## src/rtl/uart_rx_fifo.sv

```systemverilog
// rtl/uart_rx_fifo.sv - UART receive frame buffer: show-ahead FIFO with error flags and status counters
module uart_rx_fifo #(
   parameter int DATA_WIDTH = 8,
   parameter int DEPTH      = 8,
   parameter bit DROP_ERR   = 1'b0
) (
   input  logic                    CLK,
   input  logic                    RST,
   input  logic                    data_valid,
   input  logic [DATA_WIDTH-1:0]   P_DATA,
   input  logic                    par_err,
   input  logic                    stp_err,
   input  logic                    strt_glitch,
   input  logic                    rd_ready,
   input  logic                    clr_err,
   output logic                    rd_valid,
   output logic [DATA_WIDTH-1:0]   rd_data,
   output logic                    rd_par_err,
   output logic                    rd_stp_err,
   output logic                    full,
   output logic [$clog2(DEPTH):0]  count,
   output logic                    overflow,
   output logic [7:0]              frm_err_cnt,
   output logic [7:0]              glitch_cnt
);
   localparam int AW = $clog2(DEPTH);
   localparam int EW = DATA_WIDTH + 2;
   localparam logic [AW:0] DEPTH_C = (AW+1)'(DEPTH);

   logic [EW-1:0] mem [DEPTH];
   logic [AW-1:0] wr_ptr;
   logic [AW-1:0] rd_ptr;
   logic          frm_err;
   logic          push_req;
   logic          pop;
   logic          push;
   logic [EW-1:0] head;

   assign frm_err  = data_valid & (par_err | stp_err);
   assign push_req = data_valid & ~(DROP_ERR & (par_err | stp_err));
   assign pop      = rd_valid & rd_ready;
   // A pop in the same cycle frees the slot, so a full FIFO still accepts the write.
   assign push     = push_req & (~full | pop);

   assign rd_valid = (count != '0);
   assign full     = (count == DEPTH_C);
   assign head     = rd_valid ? mem[rd_ptr] : '0;
   assign {rd_par_err, rd_stp_err, rd_data} = head;

   always_ff @(posedge CLK) begin
      if (push)
         mem[wr_ptr] <= {par_err, stp_err, P_DATA};
   end

   always_ff @(posedge CLK) begin
      if (!RST) begin
         wr_ptr      <= '0;
         rd_ptr      <= '0;
         count       <= '0;
         overflow    <= 1'b0;
         frm_err_cnt <= 8'd0;
         glitch_cnt  <= 8'd0;
      end else begin
         if (push)
            wr_ptr <= wr_ptr + 1'b1;
         if (pop)
            rd_ptr <= rd_ptr + 1'b1;
         case ({push, pop})
            2'b10:   count <= count + 1'b1;
            2'b01:   count <= count - 1'b1;
            default: count <= count;
         endcase

         // Clear takes priority over any status event in the same cycle.
         if (clr_err) begin
            overflow    <= 1'b0;
            frm_err_cnt <= 8'd0;
            glitch_cnt  <= 8'd0;
         end else begin
            if (push_req && full && !pop)
               overflow <= 1'b1;
            if (frm_err && frm_err_cnt != 8'hFF)
               frm_err_cnt <= frm_err_cnt + 8'd1;
            if (strt_glitch && glitch_cnt != 8'hFF)
               glitch_cnt <= glitch_cnt + 8'd1;
         end
      end
   end
endmodule

```

## config.mk

```make
export PLATFORM = ihp-sg13g2
export DESIGN_NAME = uart_rx_fifo
export DESIGN_NICKNAME = d
export VERILOG_FILES = /design/src/rtl/uart_rx_fifo.sv
export SDC_FILE = /design/constraint.sdc
export NUM_CORES = 1
export LEC_CHECK = 0
export BUFFER_PORTS_ARGS = -buffer_cell sg13g2_buf_2
export CAP_MARGIN = 40
export CORE_MARGIN = 20
export CORE_UTILIZATION = 35
export DETAILED_ROUTE_END_ITERATION = 10
export PLACE_DENSITY = 0.65
export SETUP_SLACK_MARGIN = 0.02
export SKIP_LAST_GASP = 1
export SLEW_MARGIN = 20
export SYNTH_ARGS = -nofsm -noshare
export SYNTH_HDL_FRONTEND = slang
export SYNTH_SLANG_ARGS = --single-unit
```

## constraint.sdc

```tcl
create_clock -name CLK -period 2.9 [get_ports CLK]
set_input_delay 0.58 -clock CLK [delete_from_list [all_inputs] [get_ports CLK]]
set_output_delay 0.58 -clock CLK [all_outputs]
set_load 0.05 [all_outputs]
```

==> results of run 1 <==
## logic make-up after synthesis
group                  Yosys count  share of synthesized area
multiplexers                   102                     0.2336
flip-flops                     110                     0.5596
AO/OA/AOI/OAI                   46                    0.04818
XOR/XNOR                         8                    0.01206
buffers and inverters           59                    0.06217
AND/OR/NAND/NOR                 86                    0.08365
other                            1                  0.0007536
## power by group through the flow
stage	combinational [uW]	clock, uW	sequential (uW)
after global routing	460	1330	2460
after global placement	421	0	2460
after floorplan	357	0	2440
after detailed placement	424	0	2460
after CTS	429	1280	2450
final	423	1260	2440
## worst min-delay path: cells and delay by family (launching register included)
| kind | cells | cell delay, ns |
|---|---|---|
| flip-flops | 1 | 0.17 |
| AO/OA/AOI/OAI | 1 | 0.04 |
| AND/OR/NAND/NOR | 1 | 0.03 |
## layout make-up
cell class | instances | area share
Sequential cell | 110 | 0.4767
Multi-Input combinational cell | 242 | 0.3216
Tie cell | 110 | 0.07061
Clock buffer | 17 | 0.06628
Timing Repair Buffer | 69 | 0.05216
Inverter | 24 | 0.01172
Clock inverter | 2 | 0.0009629
## synthesized netlist by cell type, drive strengths merged
master	number	area, um2
a221oi	1	14.52
tiehi	1	7.258
mux2	82	1488
and4	4	58.06
xnor2	4	58.06
dfrbpq	110	5389
and2	8	72.58
inv	24	132.5
a21oi	24	234.1
nor2	20	148.8
nor4	2	32.66
nand4	2	21.77
xor2	4	58.06
nand2b	1	9.072
nand3b	5	63.50
a22oi	12	130.2
nand3	8	72.58
and3	4	50.80
o21ai	8	72.58
a21o	1	12.70
nor3	11	107.0
buf	35	466.3
or2	2	18.14
mux4	20	762.0
nand2	12	87.09
nor2b	7	63.50
## sequential cells by signal, indices dropped and copies added (netlist names), named ones only
register,cells
count,4
frm_err_cnt,8
glitch_cnt,8
mem,80
overflow,1
rd_ptr,3
wr_ptr,3
## worst max-delay path by stage
| stage | from | to | slack (ns) |
|---|---|---|---|
| finish | register | rd_stp_err | 0.71 |
| global route | count[1] | rd_data[0] | 0.55 |
| CTS | register | rd_stp_err | 0.67 |
| detailed placement | data_valid | mem[3][1] | 0.94 |
| global placement | data_valid | mem[3][7] | 0.95 |
| floorplan | count[0] | rd_stp_err | 1.07 |
## layer usage
layer | GRT usage | up-vias | routed length [um]
Metal1 | - | 1774 | -
Metal4 | 0 | 0 | 69
Metal3 | 0.08677 | 22 | 7285
Metal2 | 0.1199 | 1499 | 8198
Metal5 | 0 | - | 0
## stage by stage
step / cell area (um2) / hold slack, ns
3_3_place_gp: 10550 / 0.2758
2_1_floorplan: 10420 / 0.2986
6_report: 11310 / 0.2838
3_5_place_dp: 10550 / 0.2807
5_1_grt: 11310 / 0.3087
4_1_cts: 11310 / 0.2892
==> run_summary.xml, run 1 <==
<?xml version="1.0" encoding="UTF-8"?>
<metrics>
  <group name="setup_path">
    <metric name="worst_r2r_endpoint" unit="">mem[1][6]</metric>
    <metric name="cp_num_cells" unit="">5</metric>
    <metric name="critical_path.endpoint_type" unit="">output pin</metric>
    <metric name="crit_required" unit="ns">2.32</metric>
    <metric name="worst_setup_path_start_kind" unit="">register</metric>
    <metric name="r2r.worst_path.cells" unit="">6</metric>
    <metric name="critical_path.cell_chain" unit="">buf_1, mux4_1, a22oi_1, inv_1, buf_2</metric>
    <metric name="r2r-start" unit="">count[0]</metric>
    <metric name="timing_worst_setup_path_type" unit="">reg2out</metric>
    <metric name="arrival" unit="ns">1.61</metric>
    <metric name="r2r_slack" unit="ns">1.35</metric>
    <metric name="crit_buf_inv" unit="">3</metric>
    <metric name="slowest_delay" unit="ns">0.39</metric>
    <metric name="timing.critical_path.max_delay_family" unit="">buffers and inverters</metric>
    <metric name="critical_path.max_fanout" unit="">8</metric>
    <metric name="cp_slowest_cell" unit="">dfrbpq_1</metric>
  </group>
  <group name="grt">
    <metric name="antenna_found_initial" unit="">0</metric>
    <metric name="first_pass_grt_wire_length" unit="um">24310</metric>
    <metric name="grt_pass1_vias" unit="">3647</metric>
    <metric name="grt_remaining_overflow" unit="">0</metric>
    <metric name="grt_use_total" unit="">0.05080</metric>
    <metric name="grt_start_max_net_pins" unit="">17</metric>
  </group>
  <group name="worst_hold_path">
    <metric name="hold_path_class" unit="">reg2reg</metric>
    <metric name="whs_path_depth" unit="">2</metric>
    <metric name="hold_end" unit="">overflow</metric>
    <metric name="worst_hold_startpoint" unit="">overflow</metric>
  </group>
  <group name="yosys">
    <metric name="netlist-cell-type-count" unit="">35</metric>
    <metric name="mean_instance_size_in_the_synthesized_netlist" unit="um2">23.38</metric>
    <metric name="synthCells" unit="">412</metric>
    <metric name="yosysWarnings" unit="">1</metric>
    <metric name="post_synthesis_sequential_element_count" unit="">110</metric>
    <metric name="synth_seq_area_share" unit="">0.5596</metric>
    <metric name="syn-cell-area" unit="mm2">0.009631</metric>
  </group>
  <group name="timing">
    <metric name="fin_worst_skew" unit="ns">0.005846</metric>
    <metric name="timing_worst_slew_pin_value" unit="ns">0.3510</metric>
    <metric name="setup_total_negative_slack" unit="ns">0</metric>
    <metric name="number_of_max_fanout_violations_in_the_final_report" unit="">1</metric>
    <metric name="finalHoldViolations" unit="">0</metric>
    <metric name="max_freq" unit="GHz">0.4565</metric>
    <metric name="rsz0062_at_grt" unit="">false</metric>
    <metric name="period_minus_slack" unit="ns">2.190</metric>
    <metric name="finalSetupViolCount" unit="">0</metric>
    <metric name="period_share" unit="">0.7553</metric>
    <metric name="final_worst_path_setup_slack" unit="ns">0.7095</metric>
    <metric name="number_of_pins_with_negative_max_slew_slack_in_the_final_report" unit="">0</metric>
    <metric name="relSlewSlack" unit="">0.8600</metric>
  </group>
  <group name="cts">
    <metric name="clk_root_buffer_cell" unit="">buf_8</metric>
    <metric name="clkSlewWorstSetupHoldPaths" unit="ns">0.03</metric>
    <metric name="insertion_delay" unit="ns">0.30</metric>
    <metric name="cts_made_buffers" unit="">17</metric>
    <metric name="postCtsResizedCells" unit="">0</metric>
    <metric name="cts_setup_buffers" unit="">0</metric>
    <metric name="clock-sinks" unit="">110</metric>
    <metric name="cts-htree-levels" unit="">4</metric>
    <metric name="hold_buffers" unit="">0</metric>
    <metric name="tritoncts_clock_tree" unit="">done</metric>
    <metric name="clk_path_buf_depth" unit="">2</metric>
  </group>
  <group name="cells_and_area">
    <metric name="fin_nets" unit="">590</metric>
    <metric name="n_antenna_cell" unit="">0</metric>
    <metric name="drive_above_1_share" unit="">0.1272</metric>
    <metric name="area_growth" unit="%">17.39</metric>
    <metric name="footprint_of_the_multi_input_gates" unit="mm2">0.003636</metric>
    <metric name="regArea" unit="mm2">0.005389</metric>
    <metric name="layout.filler_cells" unit="">1574</metric>
    <metric name="finish.utilization" unit="">0.4200</metric>
    <metric name="finish.cell_count_without_fillers" unit="">574</metric>
    <metric name="mostFrequentLayoutCells" unit="">dfrbpq_1, tiehi, mux2_1</metric>
  </group>
  <group name="floorplanning">
    <metric name="area_of_the_placeable_core" unit="mm2">0.02692</metric>
    <metric name="floorplan.initialDensity" unit="">0.3578</metric>
    <metric name="vertical_die_dimension" unit="um">205.9</metric>
    <metric name="tapCellCount" unit="">0</metric>
    <metric name="die_x" unit="um">205.9</metric>
    <metric name="fp.dieArea" unit="mm2">0.04239</metric>
    <metric name="row_count" unit="">43</metric>
    <metric name="ios" unit="">49</metric>
  </group>
  <group name="power">
    <metric name="cellPowerDensity" unit="mW/mm2">364.7</metric>
    <metric name="report.power.total" unit="uW">4123</metric>
    <metric name="power.share.clock" unit="">0.305</metric>
    <metric name="switching_power_total" unit="uW">706.0</metric>
    <metric name="pwr-share-seq" unit="">0.593</metric>
    <metric name="power_frac_comb" unit="">0.103</metric>
    <metric name="switching_share" unit="">0.1712</metric>
    <metric name="vdd.ir_drop.worst" unit="uV">2238</metric>
    <metric name="standby_leakage_power" unit="uW">1.042</metric>
    <metric name="power.internal" unit="uW">3416</metric>
  </group>
  <group name="route">
    <metric name="vias_post_dr" unit="">3295</metric>
    <metric name="route.detailed.wl_per_inst" unit="um">27.10</metric>
    <metric name="dr.first_iter.drc_count" unit="">132</metric>
    <metric name="drc_violations_left" unit="">0</metric>
    <metric name="detail_route.wirelength" unit="um">15550</metric>
    <metric name="antenna_left" unit="">0</metric>
    <metric name="detail_route.first_pass.iterations" unit="">4</metric>
    <metric name="viasPerCell" unit="">5.740</metric>
  </group>
  <group name="placed_design">
    <metric name="port_buffers" unit="">48</metric>
    <metric name="detailed_place_hpwl" unit="um">11420</metric>
    <metric name="gp_routability_congestion" unit="">0.5093</metric>
    <metric name="preCtsSetupSlack" unit="ns">0.9373</metric>
    <metric name="dp_cells" unit="">555</metric>
  </group>
  <group name="run_status">
    <metric name="result_of_the_run" unit="">finished, violations left</metric>
    <metric name="violations_in_the_final_reports" unit="">max-fanout violations</metric>
  </group>
  <group name="flow_run">
    <metric name="maxCapViolations" unit="">0</metric>
  </group>
</metrics>
(Power assumes the default switching activity.)
==> run 2: changes to the inputs <==
Clock period 2.9 ns to 2.2 ns, I/O delays scaled along.
==> run 2 against run 1 <==
  * The flow still finishes with violations (max-fanout violations)
  * Critical endpoint is now rd_data[1]
  * Die area is the same
  * Register-to-register slack worse by 0.68 ns
  * Core utilization is 0.081 points higher
  * Hold slack got worse by 0.0027 ns
  * Critical path depth did not move
  * Largest power group unchanged
==> run_summary.xml, run 2 (same netlist as run 1, synthesis figures left out) <==
<?xml version="1.0" encoding="UTF-8"?>
<metrics>
  <group name="run_status">
    <metric name="result_of_the_run" unit="">finished, violations left</metric>
    <metric name="violations_in_the_final_reports" unit="">max-fanout violations</metric>
  </group>
  <group name="timing">
    <metric name="timing_worst_slew_pin_value" unit="ns">0.3989</metric>
    <metric name="finalSetupViolCount" unit="">0</metric>
    <metric name="max_freq" unit="GHz">0.5070</metric>
    <metric name="fin_worst_hold_slack" unit="ns">0.2812</metric>
    <metric name="rsz0062_at_grt" unit="">false</metric>
    <metric name="relSlewSlack" unit="">0.8409</metric>
    <metric name="finalHoldViolations" unit="">0</metric>
    <metric name="number_of_pins_with_negative_max_slew_slack_in_the_final_report" unit="">0</metric>
    <metric name="period_minus_slack" unit="ns">1.972</metric>
    <metric name="fin_worst_skew" unit="ns">0.002454</metric>
    <metric name="number_of_max_fanout_violations_in_the_final_report" unit="">1</metric>
    <metric name="period_share" unit="">0.8965</metric>
    <metric name="setup_total_negative_slack" unit="ns">0</metric>
  </group>
  <group name="setup_path">
    <metric name="critical_path.cell_chain" unit="">buf_2, mux4_1, a22oi_1, inv_1, buf_2</metric>
    <metric name="crit_required" unit="ns">1.76</metric>
    <metric name="cp_slowest_cell" unit="">dfrbpq_1</metric>
    <metric name="cpMostUsedCell" unit="">buf_2</metric>
    <metric name="r2r_slack" unit="ns">0.67</metric>
    <metric name="timing_worst_setup_path_type" unit="">reg2out</metric>
    <metric name="arrival" unit="ns">1.53</metric>
    <metric name="timing.critical_path.max_delay_family" unit="">buffers and inverters</metric>
    <metric name="critical_path.endpoint_type" unit="">output pin</metric>
    <metric name="r2r-start" unit="">count[0]</metric>
    <metric name="r2r.worst_path.cells" unit="">6</metric>
    <metric name="worst_setup_path_start_kind" unit="">register</metric>
    <metric name="crit_buf_inv" unit="">3</metric>
    <metric name="critical_path.max_fanout" unit="">8</metric>
    <metric name="worst_r2r_endpoint" unit="">mem[5][5]</metric>
    <metric name="slowest_delay" unit="ns">0.32</metric>
  </group>
  <group name="worst_hold_path">
    <metric name="hold_end" unit="">overflow</metric>
    <metric name="hold_path_class" unit="">reg2reg</metric>
    <metric name="whs_path_depth" unit="">2</metric>
    <metric name="worst_hold_startpoint" unit="">overflow</metric>
  </group>
  <group name="cts">
    <metric name="postCtsResizedCells" unit="">0</metric>
    <metric name="clkSlewWorstSetupHoldPaths" unit="ns">0.03</metric>
    <metric name="clk_path_buf_depth" unit="">2</metric>
    <metric name="cts_made_buffers" unit="">17</metric>
    <metric name="clk_root_buffer_cell" unit="">buf_8</metric>
    <metric name="cts-htree-levels" unit="">4</metric>
    <metric name="insertion_delay" unit="ns">0.30</metric>
    <metric name="cts_setup_buffers" unit="">0</metric>
    <metric name="clock-sinks" unit="">110</metric>
    <metric name="hold_buffers" unit="">0</metric>
    <metric name="tritoncts_clock_tree" unit="">done</metric>
  </group>
  <group name="grt">
    <metric name="grt_pass1_vias" unit="">3664</metric>
    <metric name="grt_remaining_overflow" unit="">0</metric>
    <metric name="antenna_found_initial" unit="">0</metric>
    <metric name="first_pass_grt_wire_length" unit="um">25260</metric>
    <metric name="grt_use_total" unit="">0.05319</metric>
    <metric name="grt_start_max_net_pins" unit="">17</metric>
  </group>
  <group name="cells_and_area">
    <metric name="drive_above_1_share" unit="">0.1337</metric>
    <metric name="regMostFlops" unit="">mem</metric>
    <metric name="mostFrequentLayoutCells" unit="">dfrbpq_1, tiehi, mux2_1</metric>
    <metric name="regArea" unit="mm2">0.005389</metric>
    <metric name="area_growth" unit="%">17.61</metric>
    <metric name="largest_reg_flops" unit="">80</metric>
    <metric name="footprint_of_the_multi_input_gates" unit="mm2">0.003636</metric>
    <metric name="n_antenna_cell" unit="">0</metric>
    <metric name="layout.filler_cells" unit="">1591</metric>
    <metric name="fin_nets" unit="">592</metric>
    <metric name="biggest_regs" unit="">mem x80, frm_err_cnt x8, glitch_cnt x8</metric>
    <metric name="finish.cell_count_without_fillers" unit="">576</metric>
  </group>
  <group name="floorplanning">
    <metric name="die_x" unit="um">205.9</metric>
    <metric name="area_of_the_placeable_core" unit="mm2">0.02692</metric>
    <metric name="row_count" unit="">43</metric>
    <metric name="fp.dieArea" unit="mm2">0.04239</metric>
    <metric name="vertical_die_dimension" unit="um">205.9</metric>
    <metric name="floorplan.initialDensity" unit="">0.3578</metric>
    <metric name="ios" unit="">49</metric>
    <metric name="tapCellCount" unit="">0</metric>
  </group>
  <group name="route">
    <metric name="antenna_left" unit="">0</metric>
    <metric name="detail_route.first_pass.iterations" unit="">4</metric>
    <metric name="viasPerCell" unit="">5.705</metric>
    <metric name="dr.first_iter.drc_count" unit="">138</metric>
    <metric name="route.detailed.wl_per_inst" unit="um">27.80</metric>
    <metric name="drc_violations_left" unit="">0</metric>
    <metric name="vias_post_dr" unit="">3286</metric>
    <metric name="detail_route.wirelength" unit="um">16010</metric>
  </group>
  <group name="placed_design">
    <metric name="gp_routability_congestion" unit="">0.5048</metric>
    <metric name="port_buffers" unit="">48</metric>
    <metric name="detailed_place_hpwl" unit="um">12100</metric>
    <metric name="dp_cells" unit="">557</metric>
  </group>
  <group name="power">
    <metric name="pwr-share-seq" unit="">0.592</metric>
    <metric name="power.internal" unit="uW">4504</metric>
    <metric name="report.power.total" unit="uW">5443</metric>
    <metric name="switching_share" unit="">0.1723</metric>
    <metric name="switching_power_total" unit="uW">937.9</metric>
    <metric name="power_frac_comb" unit="">0.105</metric>
    <metric name="vdd.ir_drop.worst" unit="uV">6015</metric>
    <metric name="standby_leakage_power" unit="uW">1.039</metric>
    <metric name="power.share.clock" unit="">0.303</metric>
    <metric name="cellPowerDensity" unit="mW/mm2">480.5</metric>
  </group>
  <group name="flow_run">
    <metric name="maxCapViolations" unit="">0</metric>
  </group>
</metrics>
## run 2: cell types whose count changed in the layout (fill, tap and decap cells not counted), sizes merged
cell / before / now
buf: 86 / 88
## run 2: worst register-to-register path: stages, from the launching register on
cell	delay (ns)
dfrbpq_1	0.20
buf_1	0.18
nor3_2	0.14
a21oi_2	0.11
nand3b_1	0.36
buf_2	0.26
mux2_1	0.17
## run 2: how the worst max path moves through the flow
stage	startpoint	to	slack, ns	cells after the start
3_3_place_gp	register	rd_data[2]	0.53	5
5_1_grt	count[3]	rd_stp_err	0.07	7
3_5_place_dp	count[3]	rd_stp_err	0.52	7
2_1_floorplan	count[0]	rd_stp_err	0.51	7
4_1_cts	count[3]	rd_stp_err	0.19	7
6_report	register	rd_data[1]	0.23	5
## run 2: per-stage QoR
step,util,instance area (um2),setup WS [ns]
floorplan,-,10420,0.5109
global placement,0.3926,10570,0.5283
detailed placement,0.3926,10570,0.5185
CTS,0.4208,11330,0.1862
global route,0.4208,11330,0.07336
finish,0.4208,11330,0.2277
## run 2: final cells by class
| class | count | area share |
|---|---|---|
| Inverter | 24 | 0.01169 |
| Timing Repair Buffer | 71 | 0.05398 |
| Clock buffer | 17 | 0.06615 |
| Clock inverter | 2 | 0.0009611 |
| Sequential cell | 110 | 0.4757 |
| Tie cell | 110 | 0.07048 |
| Multi-Input combinational cell | 242 | 0.3210 |
## run 2: power by group through the flow
stage / Sequential, uW / Clock [uW] / Combinational, uW
CTS: 3220 / 1690 / 575
finish: 3220 / 1650 / 571
detailed placement: 3250 / 0 / 570
global placement: 3240 / 0 / 562
global route: 3240 / 1760 / 620
floorplan: 3210 / 0 / 470
## run 2: routing by layer
layer	global-route usage	wire length [um]
Metal3	0.08489	7289
Metal2	0.1333	8582
Metal5	0	0
Metal4	0	140
==> run 3: changes to the inputs <==
==> constraint.sdc (replaced) <==
create_clock -name CLK -period 2.2 [get_ports CLK]
set_input_delay 0.33 -clock CLK [delete_from_list [all_inputs] [get_ports CLK]]
set_output_delay 0.33 -clock CLK [all_outputs]
set_load 0.05 [all_outputs]
==> run 3 against run 2 <==
  * The flow still finishes with violations (max-fanout violations)
  * Sequential share of layout area hardly changed
  * Cell count rose by 0.17%
  * Global-route usage hardly changed
  * Final area hardly changed
  * Largest power group unchanged
  * Highest routed layer unchanged
==> run_summary.xml, run 3 (same netlist as run 1, synthesis figures left out) <==
<?xml version="1.0" encoding="UTF-8"?>
<metrics>
  <group name="run_status">
    <metric name="result_of_the_run" unit="">finished, violations left</metric>
    <metric name="violations_in_the_final_reports" unit="">max-fanout violations</metric>
  </group>
  <group name="route">
    <metric name="dr.first_iter.drc_count" unit="">159</metric>
    <metric name="viasPerCell" unit="">5.724</metric>
    <metric name="drc_violations_left" unit="">0</metric>
    <metric name="antenna_left" unit="">0</metric>
    <metric name="detail_route.wirelength" unit="um">16450</metric>
    <metric name="detail_route.wirelength.metal2" unit="um">9015</metric>
    <metric name="detail_route.first_pass.iterations" unit="">4</metric>
    <metric name="route.detailed.wl_per_inst" unit="um">28.52</metric>
    <metric name="metal3WireLength" unit="um">7268</metric>
    <metric name="metal4_wirelength" unit="um">170</metric>
    <metric name="vias_post_dr" unit="">3303</metric>
  </group>
  <group name="floorplanning">
    <metric name="tapCellCount" unit="">0</metric>
    <metric name="ios" unit="">49</metric>
    <metric name="area_of_the_placeable_core" unit="mm2">0.02692</metric>
    <metric name="die_x" unit="um">205.9</metric>
    <metric name="row_count" unit="">43</metric>
    <metric name="floorplan.initialDensity" unit="">0.3578</metric>
    <metric name="fp.dieArea" unit="mm2">0.04239</metric>
    <metric name="vertical_die_dimension" unit="um">205.9</metric>
  </group>
  <group name="timing">
    <metric name="number_of_pins_with_negative_max_slew_slack_in_the_final_report" unit="">0</metric>
    <metric name="period_minus_slack" unit="ns">1.912</metric>
    <metric name="period_share" unit="">0.8691</metric>
    <metric name="timing_worst_slew_pin_value" unit="ns">0.3422</metric>
    <metric name="finalHoldViolations" unit="">0</metric>
    <metric name="rsz0062_at_grt" unit="">false</metric>
    <metric name="fin_worst_skew" unit="ns">0.008737</metric>
    <metric name="finalSetupViolCount" unit="">0</metric>
    <metric name="number_of_max_fanout_violations_in_the_final_report" unit="">1</metric>
    <metric name="max_freq" unit="GHz">0.5230</metric>
    <metric name="final_worst_path_setup_slack" unit="ns">0.2879</metric>
    <metric name="setup_total_negative_slack" unit="ns">0</metric>
    <metric name="relSlewSlack" unit="">0.8635</metric>
  </group>
  <group name="grt">
    <metric name="grt_pass1_vias" unit="">3594</metric>
    <metric name="grt_use_total" unit="">0.05328</metric>
    <metric name="grt_remaining_overflow" unit="">0</metric>
    <metric name="grt_start_max_net_pins" unit="">17</metric>
    <metric name="antenna_found_initial" unit="">0</metric>
    <metric name="first_pass_grt_wire_length" unit="um">25160</metric>
  </group>
  <group name="worst_hold_path">
    <metric name="worst_hold_startpoint" unit="">P_DATA[3]</metric>
    <metric name="hold_path_class" unit="">in2reg</metric>
  </group>
  <group name="cts">
    <metric name="cts_setup_buffers" unit="">0</metric>
    <metric name="insertion_delay" unit="ns">0.30</metric>
    <metric name="tritoncts_clock_tree" unit="">done</metric>
    <metric name="postCtsResizedCells" unit="">0</metric>
    <metric name="cts-htree-levels" unit="">4</metric>
    <metric name="clk_root_buffer_cell" unit="">buf_8</metric>
    <metric name="hold_buffers" unit="">0</metric>
    <metric name="cts_made_buffers" unit="">17</metric>
    <metric name="clk_path_buf_depth" unit="">2</metric>
    <metric name="clock-sinks" unit="">110</metric>
    <metric name="clkSlewWorstSetupHoldPaths" unit="ns">0.03</metric>
  </group>
  <group name="setup_path">
    <metric name="critical_path.endpoint_type" unit="">output pin</metric>
    <metric name="crit_required" unit="ns">1.87</metric>
    <metric name="timing_worst_setup_path_type" unit="">reg2out</metric>
    <metric name="r2r-start" unit="">count[0]</metric>
    <metric name="arrival" unit="ns">1.58</metric>
    <metric name="critical_path.max_fanout" unit="">8</metric>
    <metric name="worst_setup_path_start_kind" unit="">register</metric>
  </group>
  <group name="power">
    <metric name="power_frac_comb" unit="">0.106</metric>
    <metric name="power.share.clock" unit="">0.303</metric>
    <metric name="standby_leakage_power" unit="uW">1.037</metric>
    <metric name="pwr-share-seq" unit="">0.591</metric>
    <metric name="cellPowerDensity" unit="mW/mm2">481.5</metric>
    <metric name="switching_share" unit="">0.1745</metric>
    <metric name="switching_power_total" unit="uW">952.3</metric>
    <metric name="power.internal" unit="uW">4504</metric>
    <metric name="vdd.ir_drop.worst" unit="uV">2881</metric>
  </group>
  <group name="cells_and_area">
    <metric name="drive_above_1_share" unit="">0.1334</metric>
    <metric name="regMostFlops" unit="">mem</metric>
    <metric name="largest_reg_flops" unit="">80</metric>
    <metric name="finish.utilization" unit="">0.4211</metric>
    <metric name="layout.cell_area.non_filler" unit="mm2">0.01133</metric>
    <metric name="layout.filler_cells" unit="">1592</metric>
    <metric name="fin_nets" unit="">593</metric>
    <metric name="finish.cell_count_without_fillers" unit="">577</metric>
    <metric name="mostFrequentLayoutCells" unit="">dfrbpq_1, tiehi, mux2_1</metric>
    <metric name="n_antenna_cell" unit="">0</metric>
    <metric name="area_growth" unit="%">17.69</metric>
    <metric name="biggest_regs" unit="">mem x80, frm_err_cnt x8, glitch_cnt x8</metric>
  </group>
  <group name="flow_run">
    <metric name="maxCapViolations" unit="">0</metric>
  </group>
  <group name="placed_design">
    <metric name="port_buffers" unit="">48</metric>
    <metric name="gp_routability_congestion" unit="">0.5060</metric>
    <metric name="detailed_place_hpwl" unit="um">12470</metric>
    <metric name="placement.cell_area" unit="mm2">0.01057</metric>
    <metric name="preCtsSetupSlack" unit="ns">0.5700</metric>
    <metric name="dp_cells" unit="">558</metric>
  </group>
</metrics>
==> run 3: cell types whose count changed in the layout (fill, tap and decap cells not counted) <==
cell	previous run	this run
buf_1	18	19
==> run 3: power by group through the flow <==
stage          registers (uW)  clock network (uW)  logic (uW)
3_5_place_dp             3250                   0         576
6_report                 3230                1650         579
5_1_grt                  3250                1750         629
3_3_place_gp             3240                   0         573
2_1_floorplan            3210                   0         470
4_1_cts                  3230                1690         582
==> run 3: critical path: stages (launching register included) <==
cell and delay [ns]:
dfrbpq_1 0.33, buf_2 0.28, mux4_1 0.31, a22oi_1 0.16
inv_1 0.06, buf_2 0.14
==> run 3: worst paths after layout <==
check / endpoint / cells past startpoint / slack [ns]
worst min register to register: overflow / 2 / 0.29
worst min-delay path: mem[5][3] / 2 / 0.28
worst max register to register: mem[6][6] / 6 / 0.65
worst max-delay path: rd_data[2] / 5 / 0.29
==> run 3: stage by stage <==
stage | hold slack [ns] | total power, uW
final | 0.2783 | 5458
after CTS | 0.2623 | 5496
after global placement | 0.2765 | 3811
after global routing | 0.2436 | 5625
after floorplan | 0.2986 | 3682
after detailed placement | 0.2822 | 3829
==> run 3: layout make-up <==
type                       instances  area, um2  area share
sequential                       110       5389      0.4754
multi-input combinational        242       3636      0.3208
tie                              110      798.3     0.07043
clock buffer                      17      749.3     0.06611
timing repair buffer              72      618.7     0.05459
inverter                          24      132.5     0.01169
clock inverter                     2      10.89   0.0009605
==> run 3: metal layers <==
| metal | share of wire | GRT usage |
|---|---|---|
| Metal2 | 0.55 | 0.1330 |
| Metal3 | 0.44 | 0.08514 |
| Metal4 | 0.010 | 0.0004241 |
| Metal5 | 0 | 0 |
